File: src/rtl/generic_bus_arbiter.sv
`timescale 1ns/1ps
// generic_bus_arbiter
// Shares one downstream GenericBus among NumMgrs managers. Arbitration is
// round-robin and the grant is registered. A grant is held for a whole
// transaction, which is either a single beat or every beat of a burst. One
// IDLE cycle always separates two grants.
// Build option GENERIC_BUS_ARB_FIXED_PRIO_EN: the lowest index always wins,
// and there is no round-robin pointer. All timing stays the same.
//
// state    | meaning
// ---------+---------------------------------------------------------------
// ST_IDLE  | no owner, s* driven 0; winner picked, owns from next cycle
// ST_OWNED | grant one-hot; s* muxed from owner; count beats until release

module generic_bus_arbiter #(
  parameter int NumMgrs       = 2,
  parameter int AddrWidth     = 32,
  parameter int DataWidth     = 32,
  parameter int BurstLenWidth = 8
) (
  input  logic                                clk,
  input  logic                                nReset,
  input  logic [NumMgrs*AddrWidth-1:0]        mAddr,
  input  logic [NumMgrs*DataWidth-1:0]        mWData,
  input  logic [NumMgrs*(DataWidth/8)-1:0]    mWStrb,
  input  logic [NumMgrs-1:0]                  mWEn,
  input  logic [NumMgrs-1:0]                  mREn,
  input  logic [NumMgrs-1:0]                  mIsBurst,
  input  logic [NumMgrs-1:0]                  mNonSec,
  input  logic [NumMgrs*2-1:0]                mBurstType,
  input  logic [NumMgrs*BurstLenWidth-1:0]    mBurstLen,
  input  logic [NumMgrs*3-1:0]                mProt,
  output logic [NumMgrs*DataWidth-1:0]        mRData,
  output logic [NumMgrs-1:0]                  mError,
  output logic [NumMgrs-1:0]                  mBusy,
  output logic [AddrWidth-1:0]                sAddr,
  output logic [DataWidth-1:0]                sWData,
  output logic [DataWidth/8-1:0]              sWStrb,
  output logic                                sWEn,
  output logic                                sREn,
  output logic                                sIsBurst,
  output logic [1:0]                          sBurstType,
  output logic [BurstLenWidth-1:0]            sBurstLen,
  output logic                                sNonSec,
  output logic [2:0]                          sProt,
  input  logic [DataWidth-1:0]                sRData,
  input  logic                                sError,
  input  logic                                sBusy,
  output logic [NumMgrs-1:0]                  grant
);

  localparam int StrbWidth = DataWidth / 8;
  localparam int IdxWidth  = (NumMgrs > 1) ? $clog2(NumMgrs) : 1;

  localparam logic [0:0] ST_IDLE  = 1'b0;
  localparam logic [0:0] ST_OWNED = 1'b1;

  logic [0:0]               state;
  logic [IdxWidth-1:0]      owner;
  logic [BurstLenWidth-1:0] beat_cnt;
  logic [NumMgrs-1:0]       req;
  logic [IdxWidth-1:0]      search_base;
  logic                     win_found;
  logic [IdxWidth-1:0]      win_idx;
  int                       cand;
  int                       owner_i;
  logic                     own_req;
  logic                     own_burst;
  logic [BurstLenWidth-1:0] own_len;
  logic                     beat_done;
  logic                     owner_release;

  assign req     = mWEn | mREn;
  assign owner_i = int'(owner);

`ifdef GENERIC_BUS_ARB_FIXED_PRIO_EN
  // Fixed priority: the search always starts at manager 0
  assign search_base = '0;
`else
  logic [IdxWidth-1:0] rr_ptr;
  logic [IdxWidth-1:0] next_ptr;

  // Pointer moves to the manager after the releasing owner. NumMgrs need not
  // be a power of two, so the wrap is explicit.
  always_comb begin
    if (owner_i == NumMgrs - 1) next_ptr = '0;
    else                        next_ptr = owner + IdxWidth'(1);
  end

  // Round-robin pointer advances only on release
  always_ff @(posedge clk) begin
    if (!nReset)            rr_ptr <= '0;
    else if (owner_release) rr_ptr <= next_ptr;
  end

  assign search_base = rr_ptr;
`endif

  // First requester at or after search_base, searching upward with wrap
  always_comb begin
    win_found = 1'b0;
    win_idx   = '0;
    cand      = 0;
    for (int k = 0; k < NumMgrs; k++) begin
      cand = int'(search_base) + k;
      if (cand >= NumMgrs) cand = cand - NumMgrs;
      if (!win_found && req[IdxWidth'(cand)]) begin
        win_found = 1'b1;
        win_idx   = IdxWidth'(cand);
      end
    end
  end

  // Burst fields are sampled from the owner every beat, not latched at grant
  assign own_req   = req[owner];
  assign own_burst = mIsBurst[owner];
  assign own_len   = mBurstLen[owner_i*BurstLenWidth +: BurstLenWidth];

  assign beat_done     = (state == ST_OWNED) && own_req && !sBusy;
  assign owner_release = (state == ST_OWNED) &&
                         (!own_req ||
                          (beat_done && (!own_burst || (beat_cnt == own_len))));

  // Grant FSM: IDLE picks a winner, OWNED holds until the transaction ends
  always_ff @(posedge clk) begin
    if (!nReset) begin
      state    <= ST_IDLE;
      grant    <= '0;
      owner    <= '0;
      beat_cnt <= '0;
    end else begin
      case (state)
        ST_IDLE: begin
          if (win_found) begin
            state    <= ST_OWNED;
            grant    <= NumMgrs'(1) << win_idx;
            owner    <= win_idx;
            beat_cnt <= '0;
          end
        end
        ST_OWNED: begin
          if (owner_release) begin
            state    <= ST_IDLE;
            grant    <= '0;
            beat_cnt <= '0;
          end else if (beat_done) begin
            beat_cnt <= beat_cnt + BurstLenWidth'(1);
          end
        end
      endcase
    end
  end

  // Request mux downstream and response fan-out upstream. Non-owners see busy
  // while they request, so they hold their request.
  always_comb begin
    sAddr      = '0;
    sWData     = '0;
    sWStrb     = '0;
    sWEn       = 1'b0;
    sREn       = 1'b0;
    sIsBurst   = 1'b0;
    sBurstType = '0;
    sBurstLen  = '0;
    sNonSec    = 1'b0;
    sProt      = '0;
    mRData     = '0;
    mError     = '0;
    mBusy      = req;
    if (state == ST_OWNED) begin
      sAddr      = mAddr[owner_i*AddrWidth +: AddrWidth];
      sWData     = mWData[owner_i*DataWidth +: DataWidth];
      sWStrb     = mWStrb[owner_i*StrbWidth +: StrbWidth];
      sWEn       = mWEn[owner];
      sREn       = mREn[owner];
      sIsBurst   = mIsBurst[owner];
      sBurstType = mBurstType[owner_i*2 +: 2];
      sBurstLen  = own_len;
      sNonSec    = mNonSec[owner];
      sProt      = mProt[owner_i*3 +: 3];
      mRData[owner_i*DataWidth +: DataWidth] = sRData;
      mError[owner] = sError;
      mBusy[owner]  = sBusy;
    end
  end

endmodule

File: config.mk
export PLATFORM = ihp-sg13g2
export DESIGN_NAME = generic_bus_arbiter
export DESIGN_NICKNAME = d
export VERILOG_FILES = /design/src/rtl/generic_bus_arbiter.sv
export SDC_FILE = /design/constraint.sdc
export NUM_CORES = 1
export LEC_CHECK = 0
export BUFFER_PORTS_ARGS = -buffer_cell sg13g2_buf_2
export CORE_MARGIN = 20
export CORE_UTILIZATION = 39
export DETAILED_ROUTE_END_ITERATION = 10
export PLACE_DENSITY = 0.95
export SYNTH_ARGS = -nofsm -noshare
export SYNTH_HDL_FRONTEND = slang
export SYNTH_SLANG_ARGS = --single-unit
File: constraint.sdc
create_clock -name clk -period 3.44 [get_ports clk]
set_input_delay 0.86 -clock clk [delete_from_list [all_inputs] [get_ports clk]]
set_output_delay 0.86 -clock clk [all_outputs]
set_load 0.1 [all_outputs]
==> flow_metrics.tcl, run 1 <==
set metrics [dict create \
    status "finished clean" \
    finalSetupViolations 0 \
    clock-sinks 13 \
    crit_start "owner" \
    pin_count 361 \
    hpwlAfterDp_mm 22.41 \
    worstSetupPathType "register to output pin" \
    die_height_um 147.1 \
    setup_slack_ns 0.8034 \
    r2r_slack_ns 1.76 \
    drv_cap 0 \
    gp_congestion 0.7029 \
    grt_usage 0.1466 \
    vdd_drop_max_uv 3109 \
    syn_inst 450 \
    synth_area_sq_um 4472 \
    drt-total-wl_mm 24.57 \
    arrival_ns 1.78 \
    ant_nets 0 \
    grt.overflow.total 0 \
    rows 27 \
    crit_fanout 8 \
    dp.cells 832 \
    ys_seq_elements 13 \
    routedWlPerCell_um 29.39 \
    num_tap_cells 0 \
    post-route-drc-count 0 \
    final_cell_mix "buf_2 (360), nand2_1 (157), and2_1 (84), a21oi_1 (82), buf_1 (50)" \
    hold_path.class "register to register" \
    clock_path_buffers 2 \
    grt_pass1_vias 4220 \
    clock_latency_ns 0.18 \
    timing.fmax_ghz 0.3793 \
    finalInstanceArea_sq_um 7907 \
    area_growth_pct 76.80 \
    drv_fanout 0 \
    grt_max_degree 9 \
    cts_tree "built" \
    clkTransAtPathRegs_ns 0.05 \
    whs_path_depth 2 \
    cts_resized 0 \
    final_common_cell "buf_2" \
    io_buffers 360 \
    slew_headroom 0.8839 \
    min_period_ns 2.637 \
    fin_skew_ns 0.003767 \
    fill_cells 568 \
    core_area_sq_um 10880 \
    synth_area_leaders "nand2_1 (25%), and2_1 (17%), a21oi_1 (17%), dfrbpq_1 (14%), buf_1 (6.2%)" \
    worst_pin_slew_ns 0.2911 \
    dr.pass1.iters 4 \
    regToRegStartpoint "owner" \
    drive_gt1_frac 0.4438 \
    dp_slack_ns 1.012 \
    ys.warnings.count 1 \
    dr_total_vias 4584 \
    synth.avg_cell_area_sq_um 9.939 \
    final_cells 836 \
    root_buffer "buf_4" \
    fin_crit_sh 0.7664 \
    vias_per_cell 5.483 \
    grt_first_pass_wirelength_mm 34.51 \
    power_mw 0.9548 \
    antenna_found_initial 0 \
    post_dp_cell_area_sq_um 7858 \
    ys_types 26 \
    p_per_area_nw_per_um2 120.7 \
    drt_iter0_drc 297 \
    die_w_um 147.1 \
    start_kind "register" \
    cellLeakagePower_nw 244.7 \
    nets 1043 \
    drv_slew 0 \
    reg2regPathDepth 7 \
    seq_area_frac_synth 0.1424 \
    hold_start "grant[0]" \
    grt_setup_unrepaired "false" \
    cts_setup_buffers 0 \
    h-tree-depth 1 \
    cts_buffers 3 \
    timing.hold.ws_ns 0.3388 \
    final_util 0.7271 \
    synth_top_area_frac 0.2548 \
    critPathCaptureType "output pin" \
    hold_viol 0 \
    antennaDiodeCount 0 \
    tns_ns 0 \
    crit_required_ns 2.58 \
    die_area_sq_um 21640 \
    cts_hold_buffers 0 \
    yosysTopAreaCell "nand2_1" \
    start_util 0.4112 \
]
## path summary, 6_finish.rpt
kind | endpoint
worst max register to register | beat_cnt[3]
worst min-delay path | grant[0]
worst min register to register | grant[0]
worst max-delay path | mBusy[1]
## cell usage after synthesis
library cell and count:
nand2_1 157, and2_1 84, a21oi_1 82, buf_1 38
xnor2_1 14, dfrbpq_1 13, o21ai_1 11, nand4_1 10
nor2_1 7, mux2_1 4, mux2_2 4, inv_1 3
nand2b_1 3, nand3b_1 3, nor2b_1 3, a21o_1 2
a21oi_2 2, nor3_1 2, a221oi_1 1, and4_1 1
buf_16 1, buf_2 1, inv_2 1, nand3_1 1
nor2_2 1, tiehi 1
## layer usage
layer	share of wire	global-route usage	routed length, um
Metal5	0.0028	0	70
Metal4	0.056	0.006848	1385
Metal3	0.42	0.2128	10240
Metal2	0.52	0.3895	12880
## state kept, by name, indices dropped and copies added (netlist names)
register  cells
owner         1
beat_cnt      8
rr_ptr        1
grant         2
state         1
## worst max-delay path: stages (launching register included)
cell      delay, ns
dfrbpq_1       0.25
buf_1          0.18
inv_2          0.12
nor2_1         0.22
buf_1          0.16
buf_1          0.14
buf_1          0.16
nor3_1         0.06
a21oi_1        0.07
buf_2          0.23
## logic make-up (layout without fill, tap and decap cells)
| family | Yosys count | count (layout) | synth area share |
|---|---|---|---|
| buf+inv | 44 | 418 | 0.07911 |
| mux | 8 | 8 | 0.03408 |
| flops | 13 | 13 | 0.1424 |
| simple gates | 272 | 272 | 0.4933 |
| xor+xnor | 14 | 14 | 0.04544 |
| compound gates | 98 | 98 | 0.2041 |
| other cells | 1 | 13 | 0.001623 |
## layout make-up
class / count / area, sq um / share of cell area
clock buffer: 3 / 43.55 / 0.005507
inverter: 4 / 23.59 / 0.002983
timing repair buffer: 410 / 3629 / 0.4589
sequential: 13 / 636.9 / 0.08054
clock inverter: 1 / 5.443 / 0.0006884
tie: 13 / 94.35 / 0.01193
multi-input combinational: 392 / 3475 / 0.4394
## report_power, final
| group | total (mW) | internal (mW) | switching (mW) |
|---|---|---|---|
| clock | 0.0669 | 0.0331 | 0.0337 |
| combinational | 0.674 | 0.166 | 0.508 |
| sequential | 0.214 | 0.210 | 0.00329 |
| total | 0.955 | 0.409 | 0.545 |
Note: power is estimated with default switching activity, not from simulation.
==> run 2, diff against run 1 <==
--- a/config.mk
+++ b/config.mk
@@ -7,9 +7,9 @@
 export LEC_CHECK = 0
 export BUFFER_PORTS_ARGS = -buffer_cell sg13g2_buf_2
 export CORE_MARGIN = 20
-export CORE_UTILIZATION = 39
+export CORE_UTILIZATION = 32
 export DETAILED_ROUTE_END_ITERATION = 10
-export PLACE_DENSITY = 0.95
+export PLACE_DENSITY = 0.85
 export SYNTH_ARGS = -nofsm -noshare
 export SYNTH_HDL_FRONTEND = slang
 export SYNTH_SLANG_ARGS = --single-unit
==> constraint.sdc (replaced) <==
create_clock -name clk -period 2.27 [get_ports clk]
set_input_delay 0.5675 -clock clk [delete_from_list [all_inputs] [get_ports clk]]
set_output_delay 0.5675 -clock clk [all_outputs]
set_load 0.1 [all_outputs]
==> run 2 against run 1 <==
  * Register-to-register slack got worse by 1.2 ns
  * Via count fell by 6.3%
  * Utilization fell by 1.6 points
  * Critical path depth fell by 2
  * Hold slack got worse by 0.017 ns
  * Count of clock-buffer cells in the layout did not move
  * Wire length fell by 0.64%
  * Sequential power rose by 51%
  * Total power rose by 64%
  * Final cell count rose by 0.24%
  * Critical path type unchanged
  * Largest cell class unchanged
==> flow_metrics.tcl, run 2 (same netlist as run 1, synthesis figures left out) <==
set metrics [dict create \
    status "finished clean" \
    cellLeakagePower_nw 344.7 \
    root_buffer "buf_4" \
    dr.pass1.iters 4 \
    largest_reg_flops 8 \
    area_growth_pct 112.0 \
    antennaDiodeCount 0 \
    cts_hold_buffers 0 \
    grt_pass1_vias 4084 \
    pin_count 361 \
    hold_viol 0 \
    nets 1045 \
    drt-total-wl_mm 24.41 \
    drive_gt1_frac 0.4463 \
    hold_path.class "register to register" \
    final_common_cell "buf_2" \
    cts_tree "built" \
    timing.fmax_ghz 0.4748 \
    vias_per_cell 5.126 \
    cts_resized 0 \
    antenna_found_initial 0 \
    power_mw 1.566 \
    die_area_sq_um 25030 \
    hpwlAfterDp_mm 22.37 \
    final_cell_mix "buf_2 (316), nand2_1 (157), and2_1 (84), a21oi_1 (82), buf_1 (49)" \
    crit_fanout 8 \
    routedWlPerCell_um 29.13 \
    dr_total_vias 4296 \
    slowest_delay_ns 0.25 \
    arrival_ns 1.54 \
    multi_input_area_sq_um 3475 \
    worstSetupPathType "register to output pin" \
    regMostFlops "beat_cnt" \
    drv_slew 0 \
    start_util 0.3354 \
    num_tap_cells 0 \
    seq_area_sq_um 636.9 \
    critPathSlowestCell "dfrbpq_1" \
    grt_usage 0.1209 \
    core_area_sq_um 13340 \
    min_period_ns 2.106 \
    clkTransAtPathRegs_ns 0.05 \
    clock_path_buffers 2 \
    cts_buffers 3 \
    p_per_area_nw_per_um2 165.2 \
    slew_headroom 0.8677 \
    clock-sinks 13 \
    grt_setup_unrepaired "false" \
    fin_skew_ns 0.002230 \
    grt_first_pass_wirelength_mm 33.05 \
    rows 30 \
    drt_iter0_drc 208 \
    post-route-drc-count 0 \
    die_w_um 158.2 \
    clock_latency_ns 0.17 \
    finalSetupViolations 0 \
    cts_setup_buffers 0 \
    path_cells "buf_1 > buf_1 > buf_1 > buf_1 > nand2_1 > a21oi_1 > buf_16" \
    worst_pin_slew_ns 0.3317 \
    fin_crit_sh 0.9278 \
    fill_cells 703 \
    gp_congestion 0.5683 \
    crit_required_ns 1.70 \
    drv_fanout 0 \
    tns_ns 0 \
    start_kind "register" \
    critPathCaptureType "output pin" \
    ant_nets 0 \
    drv_cap 0 \
    cp_common_cell "buf_1" \
    vdd_drop_max_uv 3751 \
    top_regs "beat_cnt x8, grant x2" \
    die_height_um 158.2 \
    h-tree-depth 1 \
    grt.overflow.total 0 \
    io_buffers 360 \
    grt_max_degree 9 \
]
[run 2: metal layers]
metal	global-route usage	wire length [um]
Metal3	0.1748	10170
Metal5	0	0
Metal2	0.3228	13590
Metal4	0.003896	650
[run 2: stage by stage]
step | util | instance area [sq um] | worst slack, ns | std cells | hold WS [ns]
final | 0.7109 | 9480 | 0.1638 | 838 | 0.3218
after global routing | 0.7109 | 9480 | 0.06591 | 838 | 0.3410
after CTS | 0.7109 | 9480 | 0.1727 | 838 | 0.3260
after detailed placement | 0.7072 | 9431 | 0.3775 | 834 | 0.3098
after global placement | 0.7072 | 9431 | 0.4596 | 834 | 0.3049
after floorplan | - | 4560 | 0.2486 | 462 | 0.2865
[run 2: final cells by class]
type	count	share of cell area
tie	13	0.009952
multi-input combinational	392	0.3665
clock inverter	1	0.0005742
inverter	4	0.002488
clock buffer	3	0.004593
sequential	13	0.06718
timing repair buffer	412	0.5487
[run 2: worst paths after layout]
kind	startpoint	endpoint	slack [ns]	cells past startpoint
setup reg to reg	owner	beat_cnt[6]	0.59	7
hold reg to reg	grant[0]	grant[0]	0.32	2
hold / removal	grant[0]	grant[0]	0.32	2
setup / recovery	owner	sWData[23]	0.16	7
[run 2: where the power goes]
group          internal [mW]  total, mW  switching (mW)
Clock                 0.0501     0.0975          0.0473
Combinational          0.360       1.14           0.784
Sequential             0.319      0.324         0.00503
Total                  0.729       1.57           0.836
[run 2: critical path, delay by kind of cell, from the launching register on]
family	cells	cell delay [ns]
compound gates	1	0.19
buf+inv	5	0.84
flops	1	0.25
simple gates	1	0.09
==> run 3, diff against run 2 <==
--- a/config.mk
+++ b/config.mk
@@ -7,9 +7,9 @@
 export LEC_CHECK = 0
 export BUFFER_PORTS_ARGS = -buffer_cell sg13g2_buf_2
 export CORE_MARGIN = 20
-export CORE_UTILIZATION = 32
+export CORE_UTILIZATION = 39
 export DETAILED_ROUTE_END_ITERATION = 10
-export PLACE_DENSITY = 0.85
+export PLACE_DENSITY = 0.95
 export SYNTH_ARGS = -nofsm -noshare
 export SYNTH_HDL_FRONTEND = slang
 export SYNTH_SLANG_ARGS = --single-unit
==> constraint.sdc (replaced) <==
create_clock -name clk -period 2.5 [get_ports clk]
set_input_delay 0.625 -clock clk [delete_from_list [all_inputs] [get_ports clk]]
set_output_delay 0.625 -clock clk [all_outputs]
set_load 0.1 [all_outputs]
==> run 3 against run 2 <==
  * Synthesized cell count stayed put
  * Synthesized area stayed put
  * The flow now stops in detailed placement
==> flow_metrics.tcl, run 3 <==
set metrics [dict create \
    ys_types 26 \
    error "[ERROR DPL-0033] detailed placement checks failed during check placement." \
    synth_top_area_frac 0.2548 \
    stop_stage "detailed placement" \
    io_buffers 360 \
    ys_seq_elements 13 \
    pin_count 361 \
    status "did not finish" \
    hpwlAfterDp_mm 29.22 \
    synth_area_leaders "nand2_1 (25%), and2_1 (17%), a21oi_1 (17%), dfrbpq_1 (14%), buf_1 (6.2%)" \
    synth.avg_cell_area_sq_um 9.939 \
    seq_area_frac_synth 0.1424 \
    die_w_um 147.1 \
    synth.most_common_cell "nand2_1" \
    rows 27 \
    die_height_um 147.1 \
    start_util 0.4112 \
    ys_top_cells_by_count "nand2_1 (157), and2_1 (84), a21oi_1 (82), buf_1 (38), xnor2_1 (14)" \
    synth_area_sq_um 4472 \
    gp_congestion 0.7050 \
    yosysTopAreaCell "nand2_1" \
    ys.warnings.count 1 \
    syn_inst 450 \
    synth_ff_type "dfrbpq_1" \
]
==> run 3: cell counts after synthesis <==
Identical to the previous run, type by type.
==> run 3: kinds of logic after synthesis <==
group | share of synthesized area
flip-flops | 0.1424
XOR/XNOR | 0.04544
other | 0.001623
buffers and inverters | 0.07911
AND/OR/NAND/NOR | 0.4933
AO/OA/AOI/OAI | 0.2041
multiplexers | 0.03408
==> run 3: stage by stage <==
stage	instances	area (sq um)
after global placement	837	10710
after floorplan	462	4560
==> run 4, diff against run 3 <==
--- a/config.mk
+++ b/config.mk
@@ -7,9 +7,9 @@
 export LEC_CHECK = 0
 export BUFFER_PORTS_ARGS = -buffer_cell sg13g2_buf_2
 export CORE_MARGIN = 20
-export CORE_UTILIZATION = 39
+export CORE_UTILIZATION = 35
 export DETAILED_ROUTE_END_ITERATION = 10
-export PLACE_DENSITY = 0.95
+export PLACE_DENSITY_LB_ADDON = 0.15
 export SYNTH_ARGS = -nofsm -noshare
 export SYNTH_HDL_FRONTEND = slang
 export SYNTH_SLANG_ARGS = --single-unit
==> run 4 against run 3 <==
  * The run now ends clean
==> flow_metrics.tcl, run 4 (same netlist as run 1, synthesis figures left out) <==
set metrics [dict create \
    antennaDiodeCount 0 \
    drv_slew 0 \
    start_kind "register" \
    cts_resized 0 \
    vdd_drop_max_uv 2701 \
    drt-total-wl_mm 27.99 \
    final_cell_mix "buf_2 (286), nand2_1 (157), and2_1 (84), a21oi_1 (82), buf_16 (70)" \
    root_buffer "buf_4" \
    fin_crit_sh 0.8597 \
    drv_fanout 0 \
    status "finished clean" \
    drt_iter0_drc 337 \
    metal4WireLength_mm 1.250 \
    hold_viol 0 \
    grt_first_pass_wirelength_mm 38.36 \
    tns_ns 0 \
    num_tap_cells 0 \
    top_regs "beat_cnt x8, grant x2" \
    slew_headroom 0.8878 \
    io_buffers 360 \
    post-route-drc-count 0 \
    die_height_um 153.0 \
    core_area_sq_um 12370 \
    timing.fmax_ghz 0.4653 \
    fill_cells 504 \
    path_delay_family "buffers and inverters" \
    path_cells "buf_1 > buf_1 > buf_1 > buf_1 > nand2_1 > a21oi_1 > buf_2" \
    rows 29 \
    arrival_ns 1.52 \
    grt_usage 0.1541 \
    post_dp_cell_area_sq_um 10470 \
    cp_common_cell "buf_1" \
    pin_count 361 \
    worst_pin_slew_ns 0.2814 \
    vias_per_cell 5.586 \
    dr_total_vias 4681 \
    clkTransAtPathRegs_ns 0.05 \
    min_period_ns 2.149 \
    finalInstanceArea_sq_um 10520 \
    drv_cap 0 \
    die_area_sq_um 23420 \
    final_common_cell "buf_2" \
    grt_pass1_vias 4243 \
    critPathBufInv 5 \
    ant_nets 0 \
    finalSetupViolations 0 \
    worstSetupPathType "register to output pin" \
    nets 1045 \
    clock_path_buffers 2 \
    crit_required_ns 1.88 \
    dr.pass1.iters 4 \
    clock-sinks 13 \
    hpwlAfterDp_mm 25.70 \
    multi_input_area_sq_um 3475 \
    cts_tree "built" \
    hold_path.class "register to register" \
    regMostFlops "beat_cnt" \
    start_util 0.3617 \
    area_growth_pct 135.2 \
    largest_reg_flops 8 \
    die_w_um 153.0 \
    drive_gt1_frac 0.4427 \
    p_per_area_nw_per_um2 143.3 \
    fin_skew_ns 0.007151 \
    h-tree-depth 1 \
    clock_latency_ns 0.18 \
    critPathSlowestCell "buf_2" \
    grt.overflow.total 0 \
    crit_fanout 8 \
    cellLeakagePower_nw 265.9 \
    grt_setup_unrepaired "false" \
    seq_area_sq_um 636.9 \
    grt_max_degree 9 \
    antenna_found_initial 0 \
    cts_buffers 3 \
    critPathCaptureType "output pin" \
    cts_setup_buffers 0 \
    slowest_delay_ns 0.24 \
    routedWlPerCell_um 33.41 \
    timing.hold.ws_ns 0.3282 \
    route.metal3.wl_mm 11.58 \
    gp_congestion 0.6732 \
    wl_metal2_mm 15.17 \
    cts_hold_buffers 0 \
]
-- run 4: report_power, final --
| part | internal, mW | switching (mW) |
|---|---|---|
| logic | 0.379 | 0.739 |
| clock network | 0.0456 | 0.0491 |
| registers | 0.289 | 0.00449 |
| total | 0.714 | 0.793 |
-- run 4: area by class of cell --
class,instances,share of cell area
Tie cell,13,0.008969
Sequential cell,13,0.06054
Timing Repair Buffer,412,0.5933
Clock inverter,1,0.0005174
Clock buffer,3,0.004139
Multi-Input combinational cell,392,0.3303
Inverter,4,0.002242
-- run 4: per-stage QoR --
step	util	cells	power [mW]	worst slack, ns
after CTS	0.8508	838	1.498	0.3807
after floorplan	-	462	0.9525	0.4211
after global placement	0.8468	834	1.391	0.6295
final	0.8508	838	1.507	0.3508
after detailed placement	0.8468	834	1.407	0.5909
after global routing	0.8508	838	1.549	0.2330
-- run 4: worst paths after layout --
| kind | startpoint | to | slack, ns | depth (start not counted) |
|---|---|---|---|---|
| setup / recovery | owner | sAddr[18] | 0.35 | 7 |
| hold / removal | grant[0] | grant[0] | 0.33 | 2 |
| setup reg to reg | owner | beat_cnt[6] | 0.67 | 8 |
| hold reg to reg | grant[0] | grant[0] | 0.33 | 2 |
-- run 4: tightest hold or removal path: stages (launching register included) --
cell and delay, ns:
dfrbpq_1 0.19, nand3b_1 0.05, o21ai_1 0.06
-- run 4: per-layer routing --
| metal | track usage | part of all wire | vias up |
|---|---|---|---|
| Metal1 | - | - | 2225 |
| Metal2 | 0.4175 | 0.54 | 2254 |
| Metal3 | 0.2190 | 0.41 | 202 |
| Metal4 | 0.005263 | 0.045 | 0 |
| Metal5 | 0 | 0 | - |
